$ cat config.mk
export PLATFORM = asap7
export DESIGN_NAME = instruction_fetch
export DESIGN_NICKNAME = d
export VERILOG_FILES = /design/src/rtl/instruction_fetch_pkg.sv /design/src/rtl/instruction_fetch_program_counter.sv /design/src/rtl/instruction_fetch.sv
export SDC_FILE = /design/constraint.sdc
export NUM_CORES = 1
export LEC_CHECK = 0
export ABC_AREA = 0
export BUFFER_PORTS_ARGS = -buffer_cell BUFx3_ASAP7_75t_R
export CORE_MARGIN = 3
export CORE_UTILIZATION = 48
export CORNER = BC
export CTS_BUF_LIST = BUFx8_ASAP7_75t_R BUFx16f_ASAP7_75t_R
export DETAILED_ROUTE_END_ITERATION = 8
export GPL_TIMING_DRIVEN = 0
export PLACE_DENSITY = 0.78
export SKIP_LAST_GASP = 1
export SLEW_MARGIN = 10
export SYNTH_ARGS = -nofsm -noshare
export SYNTH_HDL_FRONTEND = slang
export SYNTH_SLANG_ARGS = --single-unit
$ cat constraint.sdc
# times in ps, capacitances in fF
create_clock -name clk -period 200 [get_ports clk]
set_input_delay 10 -clock clk [delete_from_list [all_inputs] [get_ports clk]]
set_output_delay 10 -clock clk [all_outputs]
set_load 1 [all_outputs]
$ cat src/rtl/instruction_fetch_pkg.sv
// instruction_fetch_pkg: shared widths, fetch states and reset vector
package instruction_fetch_pkg;
    localparam int DEF_ADDR_W = 15;
    localparam int DEF_DATA_W = 16;
    localparam int RESET_VECTOR = 0;
    typedef enum logic [1:0] {BOOT, RUN, HALTED} state_t;
endpackage

$ cat src/rtl/instruction_fetch_program_counter.sv
// program_counter: fetch address register with load, increment, hold and natural wrap
module program_counter
    import instruction_fetch_pkg::*;
#(
    parameter int ADDR_W = DEF_ADDR_W
) (
    input  logic              clk,
    input  logic              reset,
    input  logic              load,
    input  logic [ADDR_W-1:0] load_addr,
    input  logic              inc,
    output logic [ADDR_W-1:0] pc
);
    always_ff @(posedge clk)
        pc <= reset ? ADDR_W'(RESET_VECTOR) : load ? load_addr : inc ? pc + ADDR_W'(1) : pc;
endmodule

$ cat src/rtl/instruction_fetch.sv
// instruction_fetch: fetch FSM and instruction register feeding decode from a combinational ROM
module instruction_fetch
    import instruction_fetch_pkg::*;
#(
    parameter int ADDR_W = DEF_ADDR_W,
    parameter int DATA_W = DEF_DATA_W
) (
    input  logic              clk,
    input  logic              reset,
    output logic [ADDR_W-1:0] rom_addr,
    input  logic [DATA_W-1:0] rom_data,
    input  logic              jump_en,
    input  logic [ADDR_W-1:0] jump_addr,
    input  logic              halt,
    output logic [DATA_W-1:0] instr,
    output logic [ADDR_W-1:0] instr_pc,
    output logic              instr_valid,
    input  logic              instr_ready
);
    state_t state, state_n;
    logic jump, capture;
    logic [ADDR_W-1:0] pc;

    program_counter #(.ADDR_W(ADDR_W)) u_pc (
        .clk(clk),
        .reset(reset),
        .load(jump),
        .load_addr(jump_addr),
        .inc(capture),
        .pc(pc)
    );

    assign rom_addr = pc;

    always_ff @(posedge clk)
        state <= reset ? BOOT : state_n;

    // halt alone decides the destination of every state, including a jump+halt
    always_comb begin
        state_n = halt ? HALTED : RUN;
        jump = jump_en && state != BOOT;
        capture = state == RUN && !jump_en && !halt && (!instr_valid || instr_ready);
    end

    always_ff @(posedge clk) begin
        if (reset) begin
            instr       <= '0;
            instr_pc    <= '0;
            instr_valid <= 1'b0;
        end else if (jump) begin
            instr_valid <= 1'b0;
        end else if (capture) begin
            instr       <= rom_data;
            instr_pc    <= pc;
            instr_valid <= 1'b1;
        end else if (instr_ready) begin
            instr_valid <= 1'b0;
        end
    end
endmodule

==> results of run 1 <==
-- worst max-delay path, cell delays in order (launching register included) --
cell	delay, ps
DFFHQNx1	44
OR2x2	18
BUFx3	16
AND4x2	36
BUFx4f	23
BUFx3	22
OA211x2	21
-- power breakdown --
| part | internal (mW) | switching [mW] |
|---|---|---|
| clock network | 0.205 | 0.133 |
| logic | 0.0755 | 0.0595 |
| registers | 0.389 | 0.0109 |
-- logic make-up after synthesis --
group	after synthesis	synth area share
AND/OR/NAND/NOR	83	0.214
flip-flops	49	0.401
XOR/XNOR	1	0.00451
buffers and inverters	80	0.124
AO/OA/AOI/OAI	77	0.256
-- cells in the mapped netlist, drive strengths merged --
| library cell | number | area share |
|---|---|---|
| INV | 57 | 0.070 |
| DFFHQN | 49 | 0.40 |
| OA211 | 28 | 0.092 |
| BUF | 23 | 0.054 |
| OR2 | 22 | 0.054 |
| NAND2 | 18 | 0.044 |
| AO21 | 12 | 0.029 |
| AO32 | 12 | 0.039 |
| NOR2 | 12 | 0.029 |
| AND2 | 7 | 0.017 |
| AND5 | 6 | 0.020 |
| OA21 | 6 | 0.017 |
| OAI22 | 6 | 0.025 |
| AND3 | 5 | 0.012 |
| AO22 | 5 | 0.018 |
| OR3 | 5 | 0.012 |
| OAI21 | 4 | 0.013 |
| OR4 | 4 | 0.012 |
| OR5 | 3 | 0.0098 |
| AO31 | 2 | 0.013 |
| AND4 | 1 | 0.0029 |
| AO221 | 1 | 0.0041 |
| AOI211 | 1 | 0.0049 |
| XNOR2 | 1 | 0.0045 |
-- sequential cells by signal (all words and copies together) (netlist names) --
signal       flops
instr           16
instr_pc        15
instr_valid      1
state            2
u_pc.pc         15
-- per-stage QoR --
stage          total power [mW]  instance area, sq um  hold WS [ps]  cells  TNS (ps)
5_1_grt                   0.892                  47.4          2.62    458         0
3_5_place_dp              0.540                  44.5          22.1    433      -181
3_3_place_gp              0.539                  44.5          21.8    433      -162
4_1_cts                   0.875                  47.3          1.61    458         0
6_report                  0.872                  47.4          2.12    458         0
2_1_floorplan             0.487                  35.6          6.40    290         0
-- final cells by class --
type | instances | area share
clock buffer | 7 | 0.0320
tap | 62 | 0.0382
clock inverter | 1 | 0.000924
sequential | 49 | 0.302
inverter | 57 | 0.0526
timing repair buffer | 98 | 0.176
buffer | 23 | 0.0416
multi-input combinational | 161 | 0.357
-- routing by layer --
metal,vias to the layer above,track usage,share of wire
M6,0,0,0
M3,190,0.0963,0.42
M7,-,0,0
M4,44,0.0295,0.12
M1,1191,-,-
M2,1483,0.119,0.40
M5,0,0.0183,0.054
-- worst min-delay path by stage --
stage | startpoint | endpoint | slack [ps] | cells after the start
floorplan | halt | state[0] | 6 | 1
global placement | halt | state[0] | 22 | 2
detailed placement | halt | state[0] | 22 | 2
CTS | jump_addr[13] | u_pc.pc[13] | 2 | 4
global route | jump_addr[13] | u_pc.pc[13] | 3 | 4
finish | jump_addr[13] | u_pc.pc[13] | 2 | 4
-- timing repair --
action | 4_1_cts | 5_1_grt
hold buffers | 17 | 0
setup endpoints to repair | 20 | 20
setup buffers | 0 | 0
resized for setup | 2 | 2
endpoints found under the hold margin | 16 | 0
==> qor.csv, run 1 <==
metric,value,unit
outcome,finished clean,
wl_per_cell,2.12,microns
drcViolationCount,0,
first_global_vias,2737,
grt_use_total,0.0538,
hold_viol_final,0,
tritoncts,done,
regArea,14.3,sq um
via_per_inst,6.35,
syn_inst,290,
numCtsBuffers,5,
rsz0062_at_grt,false,
worstSkewPairLatency,38,ps
setup_viol,0,
max_clock_freq,5150,MHz
die_h,14.6,microns
layout_commonest_cell,BUFx3,
dp_hpwl,766,microns
powerDensity,18400,nW/um^2
syn-num-nets,326,
maxSlewViolCount,0,
ir_worst_vdd,8210,uV
r2r_end,instr[6],
setup_slack,5.99,ps
p_leak,32.6,nW
cap_violations,0,
post-route-period-util,0.970,
root_buffer,BUFx8,
overflow,0,
clk_pin_slew,14,ps
cp-endpoint,instr[6],
layout_common_cells,"BUFx3, INVx1, DFFHQNx1",
crit_start,instr_valid,
clock_path_buffers,2,
reg2reg_from,instr_valid,
arrival,224,ps
cts_sinks,49,
route.layer.m2.wl,389,microns
ys_ff_latch,49,
die_w,14.6,microns
seq_area_frac_synth,0.401,
drt_iter0_markers,97,
slew_headroom,0.833,
final_util,0.659,
rows,31,
path_class,flop to flop,
die-area,213,sq um
wl_m3,408,microns
synth.distinct_cells,28,
syn-mean-instance-area,0.123,sq um
fin_crit,194,ps
grt_pass1_wl,1470,microns
vias,2908,
pre_cts_ws,-9.92,ps
fillers,420,
routed_wl,970,microns
ios,83,
ys_warn_count,1,
path_max_fanout,10,
grt_max_degree,16,
fin_skew,2.09,ps
wl_m4,120,microns
antenna_cells,0,
htree_levels,2,
core,71.9,sq um
synthesis.area,35.6,sq um
multiInputGateArea,16.9,sq um
tightestPinTransition,53.5,ps
io_buffers,81,
endpoint_kind,flop,
rr_worst_depth,6,
syn2layout_area_growth,33.1,%
final_nets,431,
ff2ff_setup_slack,6,ps
drt.antenna.violating_nets,0,
initial_core_util,0.495,
critical_path.startpoint_type,flop,
hp-class,input pin to flop,
layout-drive-gt1-share,0.497,
finalWeightedCongestion,0.494,
critPathRequiredTime,230,ps
dr.pass1.iters,4,
Power figures use the tool's default switching activity.
==> run 2, diff against run 1 <==
- CORE_UTILIZATION: 48 -> 30
- PLACE_DENSITY: 0.78 -> default
- RECOVER_POWER: default -> 25
- SYNTH_HIERARCHICAL: default -> 1
- SYNTH_MINIMUM_KEEP_SIZE: default -> 0
==> run 2 against run 1 <==
Synthesized cell count fell by 5.2%. Final cell count grew 1.5%. Die area up 30%. Total power shrank 7.0%. Non-clock buffer count grew 2. Area after synthesis down 4.3%. First-iteration DRC count is 68% lower. Count of clock-buffer cells in the layout unchanged. Setup slack better by 0.85 ps. Clock power decreased by 16%. Hold slack improved by 0.33 ps. Sequential power about the same.
==> qor.csv, run 2 <==
metric,value,unit,change
outcome,finished clean,,
layout-drive-gt1-share,0.550,,+0.0527
critPathRequiredTime,231,ps,about the same
reg_top3,"instr (16), instr_pc (15), u_pc/pc (15)",,
synth_top_cell_by_area,DFFHQNx1,,
slew_headroom,0.863,,+0.0296
post-route-period-util,0.966,,-0.00423
synth_area_leaders,"DFFHQNx1, OA211x2, OR2x2",,
path_class,flop to flop,,
cts_sinks,49,,unchanged
synthArstFlopShare,0,,unchanged
dp_hpwl,766,microns,about the same
die_w,16.7,microns,+14%
cp_slowest_stage_delay,41,ps,-2 ps
syn-num-nets,311,,-4.6%
ir_worst_vdd,5250,uV,-36%
overflow,0,,unchanged
grt_use_total,0.0408,,-0.0129
syn_inst,275,,-5.2%
wl_per_cell,2.06,microns,-2.9%
ios,83,,unchanged
syn-mean-instance-area,0.124,sq um,+0.87%
arrival,224,ps,about the same
synthesis.area,34.0,sq um,-4.3%
first_global_vias,2595,,-5.2%
tightestPinTransition,44.0,ps,-9.48 ps
routed_wl,956,microns,-1.4%
synth.distinct_cells,29,,+3.6%
seq_area_frac_synth,0.420,,+0.0182
clk_pin_slew,13,ps,about the same
design_area,46.3,sq um,-2.2%
yosysMostFrequentCell,INVx1,,
grt_pass1_wl,1440,microns,-1.8%
ys_ff_latch,49,,unchanged
numCtsBuffers,5,,unchanged
via_per_inst,5.92,,-6.8%
drt.antenna.violating_nets,0,,unchanged
root_buffer,BUFx8,,
endpoint_kind,flop,,
rsz0062_at_grt,true,,
ys.flop_type,DFFHQNx1,,
syn2layout_area_growth,36.1,%,
layout_commonest_cell,BUFx3,,
setup_viol,0,,unchanged
core,109,sq um,+51%
initial_core_util,0.314,,-0.182
p_leak,32.7,nW,+0.43%
antenna_cells,0,,unchanged
drcViolationCount,0,,unchanged
fin_skew,2.58,ps,+0.496 ps
layout_common_cells,"BUFx3, INVx1, DFFHQNx1",,
ctsResizeCount,0,,-2
fin_crit,193,ps,-0.846 ps
regMostFlops,instr,,
tritoncts,done,,
maxSlewViolCount,0,,unchanged
hold_viol_final,0,,unchanged
finalWeightedCongestion,0.499,,+0.85%
powerDensity,17500,nW/um^2,-5.0%
cap_violations,0,,unchanged
htree_levels,2,,unchanged
crit_slowest_cell,DFFHQNx1,,
grt_max_degree,15,,-1
drt_iter0_markers,31,,-68%
clock_path_buffers,2,,unchanged
place_area,43.7,sq um,-1.8%
ys_warn_count,33,,+32
critPathMostFrequentCell,OR5x1,,
final_nets,424,,-1.6%
critical_path.startpoint_type,flop,,
dr.pass1.iters,4,,unchanged
path_max_fanout,8,,-2
synth_top_area_share,0.420,,+0.0182
die_h,16.7,microns,+14%
rows,38,,+23%
final_util,0.427,,-0.232
max_clock_freq,5180,MHz,+0.44%
io_buffers,82,,+1.2%
vias,2751,,-5.4%
path_cells,NOR2x1 -> OR5x1 -> INVx2 -> INVx6 -> OR5x1 -> XNOR2x2 -> AO21x1,,
die-area,277,sq um,+30%
yosys-top-cells-count,"INVx1, DFFHQNx1, OR2x2, OA211x2, NOR2x1",,
largest_register_ffs,16,,unchanged
worstSkewPairLatency,38,ps,about the same
hp-class,input pin to flop,,
[run 2: layout make-up]
class | instances | area, sq um
buffer | 15 | 1.34
tap | 76 | 2.22
timing repair buffer | 108 | 8.92
multi-input combinational | 153 | 15.7
clock buffer | 7 | 1.22
inverter | 56 | 2.54
clock inverter | 1 | 0.0583
fill | 580 | 62.3
sequential | 49 | 14.3
[run 2: through the flow]
step                std cells  setup TNS (ps)  total power, mW  hold slack [ps]  setup slack, ps
detailed placement        433            -340            0.533             19.2            -43.3
global route              465          -0.511            0.833             1.41           -0.419
floorplan                 275            -139            0.480             5.21            -28.1
finish                    465               0            0.811             2.45             6.84
global placement          433            -352            0.533             18.8            -44.1
CTS                       464               0            0.820            0.735            0.929
[run 2: power breakdown]
group	internal, mW	switching (mW)
sequential	0.389	0.00920
combinational	0.0749	0.0536
clock	0.160	0.124
total	0.624	0.187
[run 2: worst paths after layout]
| kind | slack [ps] | depth (start not counted) | start | end |
|---|---|---|---|---|
| setup / recovery | 7 | 7 | instr_valid | u_pc/pc[4] |
| hold / removal | 2 | 3 | jump_addr[7] | u_pc/pc[7] |
| setup reg to reg | 7 | 7 | instr_valid | u_pc/pc[4] |
| hold reg to reg | 51 | 2 | instr[7] | instr[7] |
[run 2: metal layers]
metal | vias up | track usage | routed length [microns]
M1 | 1130 | - | -
M2 | 1424 | 0.0857 | 370
M3 | 148 | 0.0726 | 411
M4 | 49 | 0.0263 | 121
M5 | 0 | 0.0159 | 53
M6 | 0 | 0 | 0
M7 | - | 0 | 0
[run 2: what timing repair did]
item                                   CTS  global route
setup endpoints to repair               15             3
cloned                                   0             0
endpoints found under the hold margin   13             0
setup buffers                            6             2
pin swaps                                3             3
hold buffers                            18             0
[run 2: logic make-up (layout without fill, tap and decap cells)]
logic type	count (synthesis)	after routing	share of synthesized area
and+or+nand+nor	91	91	0.245
buffers and inverters	73	187	0.118
AOI/OAI and AO/OA	57	57	0.193
DFF	49	49	0.420
xor gates and xnor gates	5	5	0.0244
[run 2: critical path, delay by kind of cell (launching register included)]
kind                   cells  cell delay [ps]
AO/OA/AOI/OAI              1               13
XOR/XNOR                   1               22
buffers and inverters      2               25
flip-flops                 1               41
AND/OR/NAND/NOR            3               84
